### src/rtl/sample_serializer_pkg.sv
// Shared tone-generator constants and the MSB-first bit picker
// used by the serializer datapath.
package sample_serializer_pkg;

  localparam int SAMPLE_W   = 16;
  localparam int FRAME_BITS = 32;
  localparam int HALF_BITS  = FRAME_BITS / 2;
  localparam int BIT_W      = $clog2(FRAME_BITS);
  localparam int POS_W      = $clog2(SAMPLE_W);

  // Bit of the sample sent at a given slot within one channel (slot 0 = MSB).
  function automatic logic serial_bit(input logic [SAMPLE_W-1:0] sample,
                                      input logic [POS_W-1:0] chan_bit);
    logic [POS_W-1:0] pos;
    pos = POS_W'(SAMPLE_W - 1) - chan_bit;
    return sample[pos];
  endfunction

endpackage

### src/rtl/sample_serializer_clock_gen.sv
// Bit-clock timebase: divides clk_in into BCLK and a 32-bit LR frame,
// with registered bclk/lrck and decoded bit/frame start strobes.
module serial_clock_gen
  import sample_serializer_pkg::*;
#(
  parameter int BCLK_DIV = 32
) (
  input  logic             clk_in,
  input  logic             reset_in,
  output logic             bclk,
  output logic             lrck,
  output logic [POS_W-1:0] chan_bit,
  output logic             bit_start,
  output logic             frame_start
);

  localparam int DIV_W = $clog2(BCLK_DIV);

  logic [DIV_W-1:0] div_cnt_r;
  logic [BIT_W-1:0] bit_cnt_r;
  logic             bclk_r;
  logic             lrck_r;

  // Divider and bit counters; bclk/lrck are registered decodes of them.
  always_ff @(posedge clk_in) begin
    if (reset_in) begin
      div_cnt_r <= {DIV_W{1'b0}};
      bit_cnt_r <= {BIT_W{1'b0}};
      bclk_r    <= 1'b0;
      lrck_r    <= 1'b0;
    end else begin
      if (div_cnt_r == DIV_W'(BCLK_DIV - 1)) begin
        div_cnt_r <= {DIV_W{1'b0}};
        bit_cnt_r <= bit_cnt_r + BIT_W'(1);
      end else begin
        div_cnt_r <= div_cnt_r + DIV_W'(1);
        bit_cnt_r <= bit_cnt_r;
      end
      bclk_r <= (div_cnt_r >= DIV_W'(BCLK_DIV / 2));
      lrck_r <= (bit_cnt_r >= BIT_W'(HALF_BITS));
    end
  end

  assign bclk        = bclk_r;
  assign lrck        = lrck_r;
  assign chan_bit    = bit_cnt_r[POS_W-1:0];
  assign bit_start   = (div_cnt_r == {DIV_W{1'b0}});
  assign frame_start = bit_start && (bit_cnt_r == {BIT_W{1'b0}});

endmodule

### src/rtl/sample_serializer.sv
// Mono I2S-style serializer: one-entry holding buffer feeding a 32-bit
// left-justified frame, with underrun/overrun pulses.
module sample_serializer
  import sample_serializer_pkg::*;
#(
  parameter int BCLK_DIV = 32
) (
  input  logic                clk_in,
  input  logic                reset_in,
  input  logic [SAMPLE_W-1:0] data_in,
  input  logic                data_valid_in,
  output logic                bclk_out,
  output logic                lrck_out,
  output logic                sdata_out,
  output logic                underrun_out,
  output logic                overrun_out
);

  logic             bclk_s;
  logic             lrck_s;
  logic [POS_W-1:0] chan_bit_s;
  logic             bit_start_s;
  logic             frame_start_s;

  serial_clock_gen #(
    .BCLK_DIV (BCLK_DIV)
  ) u_clock_gen (
    .clk_in      (clk_in),
    .reset_in    (reset_in),
    .bclk        (bclk_s),
    .lrck        (lrck_s),
    .chan_bit    (chan_bit_s),
    .bit_start   (bit_start_s),
    .frame_start (frame_start_s)
  );

  logic [SAMPLE_W-1:0] holding_r, holding_next_s;
  logic [SAMPLE_W-1:0] frame_r, frame_next_s;
  logic                full_r, full_next_s;
  logic                primed_r, primed_next_s;
  logic                underrun_r, underrun_next_s;
  logic                overrun_r, overrun_next_s;
  logic                sdata_r;

  // Buffer policy: a valid coinciding with a frame load bypasses the holding register.
  always_comb begin
    holding_next_s  = holding_r;
    frame_next_s    = frame_r;
    full_next_s     = full_r;
    primed_next_s   = primed_r;
    underrun_next_s = 1'b0;
    overrun_next_s  = 1'b0;
    if (frame_start_s) begin
      if (data_valid_in) begin
        frame_next_s  = data_in;
        full_next_s   = 1'b0;
        primed_next_s = 1'b1;
      end else if (full_r) begin
        frame_next_s = holding_r;
        full_next_s  = 1'b0;
      end else begin
        underrun_next_s = primed_r;
      end
    end else if (data_valid_in) begin
      holding_next_s = data_in;
      full_next_s    = 1'b1;
      primed_next_s  = 1'b1;
      overrun_next_s = full_r;
    end else begin
      holding_next_s = holding_r;
    end
  end

  // Datapath state; sdata picks its bit from the frame as it will be after this edge.
  always_ff @(posedge clk_in) begin
    if (reset_in) begin
      holding_r  <= {SAMPLE_W{1'b0}};
      frame_r    <= {SAMPLE_W{1'b0}};
      full_r     <= 1'b0;
      primed_r   <= 1'b0;
      underrun_r <= 1'b0;
      overrun_r  <= 1'b0;
      sdata_r    <= 1'b0;
    end else begin
      holding_r  <= holding_next_s;
      frame_r    <= frame_next_s;
      full_r     <= full_next_s;
      primed_r   <= primed_next_s;
      underrun_r <= underrun_next_s;
      overrun_r  <= overrun_next_s;
      if (bit_start_s) begin
        sdata_r <= serial_bit(frame_next_s, chan_bit_s);
      end else begin
        sdata_r <= sdata_r;
      end
    end
  end

  assign bclk_out     = bclk_s;
  assign lrck_out     = lrck_s;
  assign sdata_out    = sdata_r;
  assign underrun_out = underrun_r;
  assign overrun_out  = overrun_r;

endmodule

### config.mk
export PLATFORM = ihp-sg13g2
export DESIGN_NAME = sample_serializer
export DESIGN_NICKNAME = d
export VERILOG_FILES = /design/src/rtl/sample_serializer_pkg.sv /design/src/rtl/sample_serializer_clock_gen.sv /design/src/rtl/sample_serializer.sv
export SDC_FILE = /design/constraint.sdc
export NUM_CORES = 1
export LEC_CHECK = 0
export BUFFER_PORTS_ARGS = -buffer_cell sg13g2_buf_2
export CAP_MARGIN = 0
export CORE_MARGIN = 30
export CORE_UTILIZATION = 24
export DETAILED_ROUTE_END_ITERATION = 7
export SLEW_MARGIN = 0
export SYNTH_ARGS = -nofsm -noshare
export SYNTH_HDL_FRONTEND = slang
export SYNTH_SLANG_ARGS = --single-unit
### constraint.sdc
create_clock -name clk_in -period 1.55 [get_ports clk_in]
set_clock_uncertainty 0.2 [all_clocks]
set_input_delay 0.31 -clock clk_in [delete_from_list [all_inputs] [get_ports clk_in]]
set_output_delay 0.31 -clock clk_in [all_outputs]
set_load 0.01 [all_outputs]
==> summary.md, run 1 <==
| Metric | Value |
|---|---|
| Total design power | `2.70 mW` |
| Status | `finished, violations left` |
| Antenna diodes | `0` |
| Peak supply drop | `between 5000 and 6000 uV` |
| Yosys warning count | `1` |
| Drt first pass iters | `4` |
| Worst setup EP type | `flip-flop` |
| Total vias in the final route | `2077` |
| Starting Density | `24.8%` |
| Worst endpoint data arrival time | `between 1 and 1.5 ns` |
| Worst stage delay on the critical path | `0.25 ns` |
| Crit share post-route | `101%` |
| Setup slack of the worst register-to-register path | `-0.01 ns` |
| Sequential element share of the synthesized area | `between 50% and 60%` |
| Maximum buffer depth of the clock tree | `2` |
| Num Clock Sinks | `49` |
| Syn-to-layout area delta | `23.5%` |
| Critical path cell sequence | `nor4_1 > and4_2 > nand2_2 > buf_8 > a221oi_1 > o21ai_1 > a22oi_1 > a21o_1` |
| Routed wire length | `between 8000 and 9000 microns` |
| Achievable Freq | `approximately 0.64 GHz` |
| Transition at the pin with the smallest max-transition slack | `approximately 0.19 ns` |
| Data required time at the worst endpoint | `1.47 ns` |
| Path type of the worst setup path | `reg -> reg` |
| Layout cell share with drive strength beyond 1 | `13.7%` |
| Number of buffers created by CTS | `9` |
| Count of nets after finishing | `408` |
| Via count of the first global-routing pass | `2173` |
| Slowest cell on the critical path | `sg13g2_and4_2` |
| Finish-stage setup viols | `1` |
| Placeable core region | `between 15000 and 20000 sq um` |
| Max-fanout violation count | `0` |
| Total number of placement rows | `35` |
| Horizontal die dimension | `~200 microns` |
| Dominant register cell in the synthesized netlist | `sg13g2_dfrbpq_1` |
| Setup repair after global routing missed its margin | `yes` |
| Hold Path Class | `in -> reg` |
| Instance count after placement with tap cells included | `372` |
| Final core utilization | `30.6%` |
| Setup WS pre-CTS | `-0.0427 ns` |
| First-pass GRT wire length | `between 10000 and 15000 microns` |
| Number of distinct standard cells referenced by the synthesized netlist | `31` |
| Average cell area after synthesis | `16.4 sq um` |
| Cell area after synthesis | `between 4000 and 5000 sq um` |
| Power per Cell Area | `493 nW/um^2` |
| Tap cell instance count | `0` |
| Worst hold slack after final layout | `between 0.04 and 0.05 ns` |
| Clock root buffer | `sg13g2_buf_4` |
| Final cell count without fillers | `roughly 390` |
| Number of instances in the synthesized netlist | `271` |
| Total count of max-transition violations in the final report | `0` |
| CTS tree | `built` |
| Y dimension of the die | `196 microns` |
| Final count of hold timing violations | `0` |
| Clock insertion delay at the later pin of the skew report | `0.23 ns` |
| H-tree levels | `3` |
| Clock transition at the registers of the reported paths | `0.05 ns` |
| HPWL Detailed | `6580 microns` |
| Remaining antenna violation count | `0` |
| Failing checks | `negative setup slack` |
| Final GP Congestion | `0.488` |
| Drc violations | `0` |
| Leak Pwr | `789 nW` |
| Normalized max-slew margin | `between 90% and 100%` |
| Setup slack of the critical path after layout | `-0.00954 ns` |
| Maximum number of pins on one net before global-route repair | `9` |
| Top-level port count | `24` |
| Port Buf Inserts | `23` |
| Fill count | `1239` |
| Worst Path Max Fanout | `8` |
| Final period demand of the worst path | `1.56 ns` |
| Crit path launch type | `flip-flop` |
| 1st-iter DRT viols | `76` |
| Initial antenna violation count | `0` |
| Number of buffers inserted by hold repair at cts | `0` |
| Tot GR Track Use | `2.98%` |
| Max-cap violation count | `0` |
| Register bit total from synthesis | `49` |
| Vias per cell | `5.27` |
| Total gr overflow | `0` |
| Average wire length per cell after detail routing | `20.9 microns` |
| Die area | `38400 sq um` |
layout by cell type (no fill, tap or decap):
cell type / Yosys / layout
sg13g2_dfrbpq_2: 0 / 1
sg13g2_o21ai_1: 18 / 18
sg13g2_xnor2_1: 7 / 7
sg13g2_nor4_1: 1 / 1
sg13g2_nand2_2: 1 / 3
sg13g2_dfrbpq_1: 49 / 48
sg13g2_nand3b_1: 1 / 1
sg13g2_and4_2: 0 / 1
sg13g2_or2_2: 1 / 1
sg13g2_xor2_1: 2 / 2
sg13g2_and3_1: 2 / 2
sg13g2_nor2_1: 19 / 19
sg13g2_nand2b_1: 18 / 18
sg13g2_nor4_2: 1 / 1
sg13g2_nor2b_2: 0 / 1
sg13g2_inv_1: 21 / 28
sg13g2_a22oi_1: 10 / 10
sg13g2_buf_4: 1 / 12
sg13g2_and2_1: 11 / 11
sg13g2_nand3_1: 3 / 3
sg13g2_a221oi_1: 12 / 12
sg13g2_a21oi_1: 21 / 21
sg13g2_nand4_1: 1 / 1
sg13g2_nor2b_1: 6 / 5
sg13g2_nand2_1: 38 / 36
sg13g2_nand2b_2: 1 / 1
sg13g2_tiehi: 1 / 49
sg13g2_a21o_1: 2 / 2
sg13g2_nor3_1: 5 / 5
sg13g2_and4_1: 3 / 2
sg13g2_buf_8: 2 / 3
sg13g2_or2_1: 1 / 1
sg13g2_buf_1: 11 / 38
sg13g2_buf_2: 1 / 30
metrics by stage:
| stage | setup TNS (ns) | cell area (sq um) |
|---|---|---|
| finish | -0.00954 | 5480 |
| global route | -0.150 | 5480 |
| CTS | 0 | 5430 |
| global placement | -0.0392 | 5230 |
| floorplan | 0 | 4790 |
| detailed placement | -0.0427 | 5230 |
repair_timing:
action,4_1_cts,5_1_grt
gates resized for setup,1,9
setup buffers,2,4
cloned,0,0
setup endpoints to repair,3,18
pin swaps,4,8
logic make-up (layout without fill, tap and decap cells):
logic type	Yosys count	count (layout)	share of synthesized area, %
AND/OR/NAND/NOR	113	113	21.9
AO/OA/AOI/OAI	63	63	14.9
flip-flops	49	49	54.1
buffers and inverters	36	111	5.97
XOR/XNOR	9	9	2.94
other	1	49	0.163
worst max-delay path: cells and delay by family, from the launching register on:
family / cells / cell delay (ns)
simple gates: 3 / 0.51
compound gates: 4 / 0.45
flops: 1 / 0.19
buf+inv: 1 / 0.11
per-layer routing:
layer	track usage, %	up-vias	wire [microns]
Metal4	0	2	219
Metal1	-	1145	-
Metal3	4.86	39	3710
Metal2	7.33	891	4310
Metal5	0	-	5
sequential cells by signal, summed over array words and instances, names as in the netlist:
name                   count
frame_r                   16
full_r                     1
holding_r                 16
overrun_out                1
primed_r                   1
sdata_out                  1
u_clock_gen.bclk           1
u_clock_gen.bit_cnt_r      5
u_clock_gen.div_cnt_r      5
u_clock_gen.lrck           1
underrun_out               1
where the power goes:
group / internal, mW / total (mW) / switching [mW]
combinational: 0.159 / 0.336 / 0.177
sequential: 1.82 / 1.85 / 0.0281
clock: 0.228 / 0.518 / 0.290
total: 2.21 / 2.70 / 0.495
cells in the mapped netlist (3+ instances only):
library cell,n,area [sq um]
sg13g2_dfrbpq_1,49,2400
sg13g2_nand2_1,38,276
sg13g2_a21oi_1,21,191
sg13g2_inv_1,21,114
sg13g2_nor2_1,19,138
sg13g2_nand2b_1,18,163
sg13g2_o21ai_1,18,163
sg13g2_a221oi_1,12,174
sg13g2_and2_1,11,99.8
sg13g2_buf_1,11,79.8
sg13g2_a22oi_1,10,108
sg13g2_xnor2_1,7,102
sg13g2_nor2b_1,6,54.4
sg13g2_nor3_1,5,45.4
sg13g2_and4_1,3,43.5
sg13g2_nand3_1,3,27.2
final timing paths:
| check | startpoint | endpoint | depth (start not counted) |
|---|---|---|---|
| setup / recovery | u_clock_gen.bit_cnt_r[0]$_SDFFE_PP0P_ | sdata_out$_SDFFE_PP0P_ | 8 |
| hold / removal | data_in[6] | holding_r[6]$_SDFFE_PP0P_ | 3 |
| setup reg to reg | u_clock_gen.bit_cnt_r[0]$_SDFFE_PP0P_ | sdata_out$_SDFFE_PP0P_ | 8 |
| hold reg to reg | primed_r$_SDFFE_PP0P_ | underrun_out$_SDFF_PP0_ | 1 |
final cells by class:
class	instances	area [sq um]	area share [%]
sequential	49	2400	43.8
multi-input combinational	185	1780	32.5
timing repair buffer	74	662	12.1
tie	49	356	6.49
clock buffer	9	131	2.38
inverter	21	114	2.08
clock inverter	7	38.1	0.695
Note: power is estimated with default switching activity, not from simulation.
==> run 2: changes to the inputs <==
==> constraint.sdc (replaced) <==
create_clock -name clk_in -period 1.55 [get_ports clk_in]
set_clock_uncertainty 0.2 [all_clocks]
set_input_delay 0.155 -clock clk_in [delete_from_list [all_inputs] [get_ports clk_in]]
set_output_delay 0.155 -clock clk_in [all_outputs]
set_load 0.01 [all_outputs]
==> run 2 against run 1 <==
Effect of this change:
- the run now ends clean
- clock power about the same
- wire length up 1.8%
- die area unchanged
- cell count up 0.76%
- register-to-register slack about the same
- total power up 1.0%
- core utilization up 1.2 points
- sequential power about the same
- sequential share of layout area down 1.6 points
- sequential cell count unchanged
- via count down 0.43%
- critical path type unchanged
- largest cell class unchanged
- highest routed layer is now Metal4
==> summary.md, run 2 (same netlist as run 1, synthesis figures left out) <==
| Metric | Value |
|---|---|
| Critical path cell sequence | `nor4_2 > and4_2 > nand2_2 > buf_4 > a221oi_1 > o21ai_1 > a22oi_1 > a21o_1` |
| Peak supply drop | `a little over 5000 uV` |
| Routed wire length | `8400 microns` |
| Tot GR Track Use | `around 3.1%` |
| WL Metal2 | `around 4600 microns` |
| Normalized max-slew margin | `92.8%` |
| Total gr overflow | `0` |
| Max-cap violation count | `0` |
| Worst setup EP type | `flip-flop` |
| Worst Path Max Fanout | `3` |
| Crit share post-route | `approximately 100%` |
| Fill count | `between 1000 and 1500` |
| Antenna diodes | `0` |
| Top-level port count | `24` |
| Max-fanout violation count | `0` |
| Initial antenna violation count | `0` |
| Clock Power Share | `18.9%` |
| Via count of the first global-routing pass | `between 2000 and 2500` |
| Starting Density | `approximately 25%` |
| Placeable core region | `17900 sq um` |
| Status | `finished, final reports clean` |
| Syn-to-layout area delta | `28.4%` |
| Total count of max-transition violations in the final report | `0` |
| Clock root buffer | `sg13g2_buf_4` |
| Comb pwr share | `between 10% and 20%` |
| Maximum buffer depth of the clock tree | `2` |
| Leak Pwr | `786 nW` |
| Metal4 wire length | `127 microns` |
| Total number of placement rows | `35` |
| Category of cells accounting for the largest share of critical-path delay | `compound AO/OA/AOI/OAI gates` |
| Area taken by flip-flops and latches | `2400 sq um` |
| Data required time at the worst endpoint | `~1.5 ns` |
| Area after DPL | `5130 sq um` |
| Grt Metal2 use | `7.63%` |
| Worst stage delay on the critical path | `0.24 ns` |
| Remaining antenna violation count | `0` |
| Slowest cell on the critical path | `sg13g2_and4_2` |
| Commonest cells after routing, fill and taps aside | `49 x sg13g2_tiehi, 47 x sg13g2_dfrbpq_1, 37 x sg13g2_nand2_1, 28 x sg13g2_inv_1, 27 x sg13g2_buf_2` |
| Most congested layer reported by global routing | `Metal2` |
| Hold Path Class | `in -> reg` |
| Total vias in the final route | `between 2000 and 2500` |
| Non-Filler Cell Area, Final | `5700 sq um` |
| Maximum number of pins on one net before global-route repair | `9` |
| Y dimension of the die | `196 microns` |
| Setup repair after global routing missed its margin | `yes` |
| Switching share of total power | `18.3%` |
| Transition at the pin with the smallest max-transition slack | `between 0.15 and 0.2 ns` |
| 1st-iter DRT viols | `96` |
| Post-Route Setup TNS | `0 ns` |
| Finish-stage setup viols | `0` |
| Sequential share of power | `67.7%` |
| Worst endpoint data arrival time | `1.47 ns` |
| Final core utilization | `between 30% and 40%` |
| Most common cell after layout, fill and taps aside | `sg13g2_tiehi` |
| Metal3 Resource Use GR | `under 10%` |
| Vias per cell | `roughly 5.2` |
| Final period demand of the worst path | `1.55 ns` |
| Final count of hold timing violations | `0` |
| Num Clock Sinks | `between 40 and 50` |
| Number of buffers created by CTS | `9` |
| Switching power summed over all nets | `~0.50 mW` |
| Final GP Congestion | `0.492` |
| Horizontal die dimension | `196 microns` |
| First-pass GRT wire length | `13600 microns` |
| Clock insertion delay at the later pin of the skew report | `0.24 ns` |
| Layout cell share with drive strength beyond 1 | `14.1%` |
| Count of nets after finishing | `411` |
| Detail Route Metal3 WL | `between 3000 and 4000 microns` |
| Tap cell instance count | `0` |
| Clock transition at the registers of the reported paths | `approximately 0.050 ns` |
| Drc violations | `0` |
| Registers with the most flip-flops | `frame_r x16, holding_r x16` |
| Drt first pass iters | `4` |
| Die area | `38400 sq um` |
| Achievable Freq | `~0.65 GHz` |
| Buf+Inv Stages, Crit Path | `1` |
| Power per Cell Area | `approximately 480 nW/um^2` |
| Crit path launch type | `flip-flop` |
| H-tree levels | `3` |
| Total design power | `between 2 and 3 mW` |
| Cell-internal power | `2.23 mW` |
| CTS tree | `built` |
| Path type of the worst setup path | `reg -> reg` |
| Fraction of Metal4 tracks used by global routing | `0%` |
| Port Buf Inserts | `23` |
| Setup slack of the worst register-to-register path | `0.003 ns` |
| Average wire length per cell after detail routing | `21.2 microns` |
| HPWL Detailed | `6570 microns` |
| Area occupied by multi-input gates | `about 1800 sq um` |
[run 2: changes by cell type in the layout (fill, tap and decap cells not counted), moves of 2 or more]
cell                  delta
sg13g2_a21oi_1           -2
sg13g2_a21oi_2           +2
sg13g2_buf_1            -12
sg13g2_buf_2             -3
sg13g2_buf_8             +2
sg13g2_dlygate4sd3_1    +17
[run 2: power by group through the flow]
stage | Combinational, mW | Clock, mW | Sequential [mW]
detailed placement | 0.307 | 0 | 1.87
global route | 0.407 | 0.585 | 1.85
global placement | 0.302 | 0 | 1.87
CTS | 0.340 | 0.536 | 1.85
floorplan | 0.213 | 0 | 1.87
finish | 0.364 | 0.518 | 1.85
[run 2: final cells by class]
type / count / area share [%]
Clock buffer: 9 / 2.29
Clock inverter: 7 / 0.668
Timing Repair Buffer: 77 / 15.1
Tie cell: 49 / 6.24
Sequential cell: 49 / 42.2
Multi-Input combinational cell: 185 / 31.6
Inverter: 21 / 2.01
[run 2: per-stage QoR]
step | instances | hold slack [ns] | setup slack, ns
2_1_floorplan | 319 | 0.0608 | 0.0870
4_1_cts | 395 | 0.0796 | 0.00608
3_3_place_gp | 360 | 0.0774 | -0.0241
5_1_grt | 397 | 0.0557 | -0.0418
6_report | 397 | 0.0653 | 0.00291
3_5_place_dp | 360 | 0.0770 | -0.0113
[run 2: worst register-to-register path, stage by stage (launching register included)]
cell             delay [ns]
sg13g2_dfrbpq_1        0.19
sg13g2_nor4_2          0.15
sg13g2_and4_2          0.24
sg13g2_nand2_2         0.07
sg13g2_buf_4           0.09
sg13g2_a221oi_1        0.15
sg13g2_o21ai_1         0.11
sg13g2_a22oi_1         0.12
sg13g2_a21o_1          0.10
[run 2: worst paths after layout]
path,startpoint,endpoint,depth (start not counted)
setup / recovery,u_clock_gen.div_cnt_r[1]$_SDFF_PP0_,sdata_out$_SDFFE_PP0P_,8
hold reg to reg,primed_r$_SDFFE_PP0P_,underrun_out$_SDFF_PP0_,1
setup reg to reg,u_clock_gen.div_cnt_r[1]$_SDFF_PP0_,sdata_out$_SDFFE_PP0P_,8
hold / removal,data_valid_in,holding_r[7]$_SDFFE_PP0P_,4
[run 2: timing repair]
item / 4_1_cts / 5_1_grt
hold buffers: 17 / 0
setup endpoints to repair: 1 / 18
setup buffers: 2 / 2
hold endpoints to repair: 22 / 0
gates resized for setup: 2 / 16
pin swaps: 5 / 9
[run 2: metal layers]
| metal | vias to the layer above | part of all wire, % |
|---|---|---|
| Metal1 | 1148 | - |
| Metal2 | 891 | 54 |
| Metal3 | 29 | 44 |
| Metal4 | 0 | 1.5 |
| Metal5 | - | 0 |
==> run 3: changes to the inputs <==
Settings changed: CORE_UTILIZATION 24 to 53, PLACE_DENSITY set to 0.78.
==> run 3 against run 2 <==
Effect of this change:
- the run now ends with negative setup slack unresolved
- setup slack got worse by 0.0064 ns
- sequential cell count unchanged
- sequential share of layout area decreased by 0.58 points
- hold slack got worse by 0.037 ns
- die area decreased by 40%
- first-iteration DRC count increased by 38%
- core utilization increased by 38 points
- global-route usage increased by 2.0 points
- via count increased by 8.3%
- total power increased by 0.21%
- combinational power increased by 6.0%
- highest routed layer is now Metal5
==> summary.md, run 3 (same netlist as run 1, synthesis figures left out) <==
| Metric | Value |
|---|---|
| Status | `finished, violations left` |
| Failing checks | `negative setup slack` |
| Count of nets after finishing | `422` |
| H-tree levels | `3` |
| Number of buffers created by CTS | `9` |
| Average wire length per cell after detail routing | `21.1 microns` |
| Post-Route Setup TNS | `-0.00354 ns` |
| Syn-to-layout area delta | `30.2%` |
| Routed wire length | `between 8000 and 9000 microns` |
| Max-cap violation count | `0` |
| Setup slack of the worst register-to-register path | `-0.004 ns` |
| Horizontal die dimension | `152 microns` |
| Most common cell after layout, fill and taps aside | `sg13g2_tiehi` |
| Clock Power Share | `18.3%` |
| Num Clock Sinks | `49` |
| Port Buf Inserts | `23` |
| Power per Cell Area | `474 nW/um^2` |
| Drt first pass iters | `6` |
| Top-level port count | `24` |
| Commonest cells after routing, fill and taps aside | `49 x sg13g2_tiehi, 47 x sg13g2_dfrbpq_1, 37 x sg13g2_nand2_1, 36 x sg13g2_buf_1, 28 x sg13g2_buf_2` |
| Maximum buffer depth of the clock tree | `2` |
| Final period demand of the worst path | `about 1.6 ns` |
| HPWL Detailed | `6470 microns` |
| Transition at the pin with the smallest max-transition slack | `0.202 ns` |
| Worst endpoint data arrival time | `roughly 1.5 ns` |
| Placeable core region | `8270 sq um` |
| Worst Path Max Fanout | `7` |
| Via count of the first global-routing pass | `~2200` |
| Cell-internal power | `2.24 mW` |
| Path type of the worst setup path | `reg -> reg` |
| Worst hold slack after final layout | `0.0282 ns` |
| Finish-stage setup viols | `1` |
| First-pass GRT wire length | `13500 microns` |
| Metal3 Resource Use GR | `7.20%` |
| CTS tree | `built` |
| Clock root buffer | `sg13g2_buf_4` |
| Area after DPL | `about 5200 sq um` |
| Most congested layer reported by global routing | `Metal2` |
| Maximum number of pins on one net before global-route repair | `9` |
| Starting Density | `between 50 and 60%` |
| Normalized max-slew margin | `between 90% and 100%` |
| Tot GR Track Use | `5.03%` |
| Switching share of total power | `18.2%` |
| 1st-iter DRT viols | `approximately 130` |
| Crit share post-route | `100%` |
| Vias per cell | `5.49` |
| Worst setup EP type | `flip-flop` |
| Sequential share of power | `roughly 68%` |
| Layout cell share with drive strength beyond 1 | `13.7%` |
| Hold Path Class | `in -> reg` |
| Drc violations | `0` |
| Clock transition at the registers of the reported paths | `0.05 ns` |
| Setup repair after global routing missed its margin | `yes` |
| Total count of max-transition violations in the final report | `0` |
| Achievable Freq | `0.644 GHz` |
| Tap cell instance count | `0` |
| Initial antenna violation count | `0` |
| Remaining antenna violation count | `0` |
| Grt Metal2 use | `13.6%` |
| Y dimension of the die | `152 microns` |
| Final count of hold timing violations | `0` |
| Die area | `23000 sq um` |
| Crit path launch type | `flip-flop` |
| Total design power | `between 2 and 3 mW` |
| Non-Filler Cell Area, Final | `~5800 sq um` |
| Leak Pwr | `about 190 nW` |
| Fraction of Metal4 tracks used by global routing | `0.0774%` |
| Total number of placement rows | `24` |
| Antenna diodes | `0` |
| Max-fanout violation count | `0` |
| Setup slack of the critical path after layout | `-0.00354 ns` |
| Total gr overflow | `0` |
| Final GP Congestion | `0.493` |
| Switching power summed over all nets | `0.497 mW` |
| Registers with the most flip-flops | `frame_r x16, holding_r x16` |
| Comb pwr share | `between 10 and 15%` |
| Clock insertion delay at the later pin of the skew report | `0.23 ns` |
| Data required time at the worst endpoint | `1.46 ns` |
| Total vias in the final route | `2240` |
| Peak supply drop | `7310 uV` |
run 3: cell types whose count changed in the layout (fill, tap and decap cells not counted), sizes merged:
cell  before  now
buf       69   80
run 3: path summary, 6_finish.rpt:
kind,start,depth (start not counted),end
setup / recovery,u_clock_gen.div_cnt_r[0]$_SDFF_PP0_,8,sdata_out$_SDFFE_PP0P_
hold / removal,data_valid_in,4,frame_r[9]$_SDFF_PP0_
setup reg to reg,u_clock_gen.div_cnt_r[0]$_SDFF_PP0_,8,sdata_out$_SDFFE_PP0P_
hold reg to reg,primed_r$_SDFFE_PP0P_,1,underrun_out$_SDFF_PP0_
run 3: worst max-delay path: stages, from the launching register on:
cell and delay [ns]:
sg13g2_dfrbpq_2 0.19, sg13g2_nor4_2 0.15, sg13g2_and4_2 0.23, sg13g2_nand2_2 0.11, sg13g2_buf_2 0.11, sg13g2_a22oi_1 0.11
sg13g2_a221oi_1 0.11, sg13g2_a21oi_1 0.11, sg13g2_a21o_1 0.12
run 3: per-layer routing:
metal	share of wire, %	wire, microns
Metal2	56	4810
Metal3	40	3420
Metal4	4.0	346
Metal5	0.45	39
run 3: stage by stage:
stage          worst slack [ns]  util (%)  std cells
5_1_grt                 -0.0930      69.9        408
2_1_floorplan            0.0870         -        319
4_1_cts                  0.0117      68.3        403
3_5_place_dp            0.00914      62.6        367
6_report               -0.00354      69.9        408
3_3_place_gp             0.0380      62.6        367
run 3: timing repair:
| action | in CTS | in global routing |
|---|---|---|
| pin swaps | 2 | 10 |
| setup buffers | 3 | 5 |
| resized for setup | 0 | 19 |
| hold endpoints to repair | 22 | 0 |
| endpoints found under the setup margin | 2 | 17 |
| hold buffers | 17 | 0 |
run 3: power groups by stage:
stage | Sequential, mW | Combinational (mW) | Clock (mW)
CTS | 1.85 | 0.340 | 0.520
detailed placement | 1.87 | 0.309 | 0
floorplan | 1.87 | 0.213 | 0
global route | 1.86 | 0.419 | 0.561
global placement | 1.87 | 0.300 | 0
finish | 1.85 | 0.386 | 0.500
run 3: final cells by class:
class | instances | area, sq um
clock buffers | 9 | 131
multi-input cells | 185 | 1790
repair buffers | 88 | 949
fillers | 407 | 2490
tie cells | 49 | 356
clock inverters | 7 | 38.1
inverters | 21 | 116
flip-flops and latches | 49 | 2400
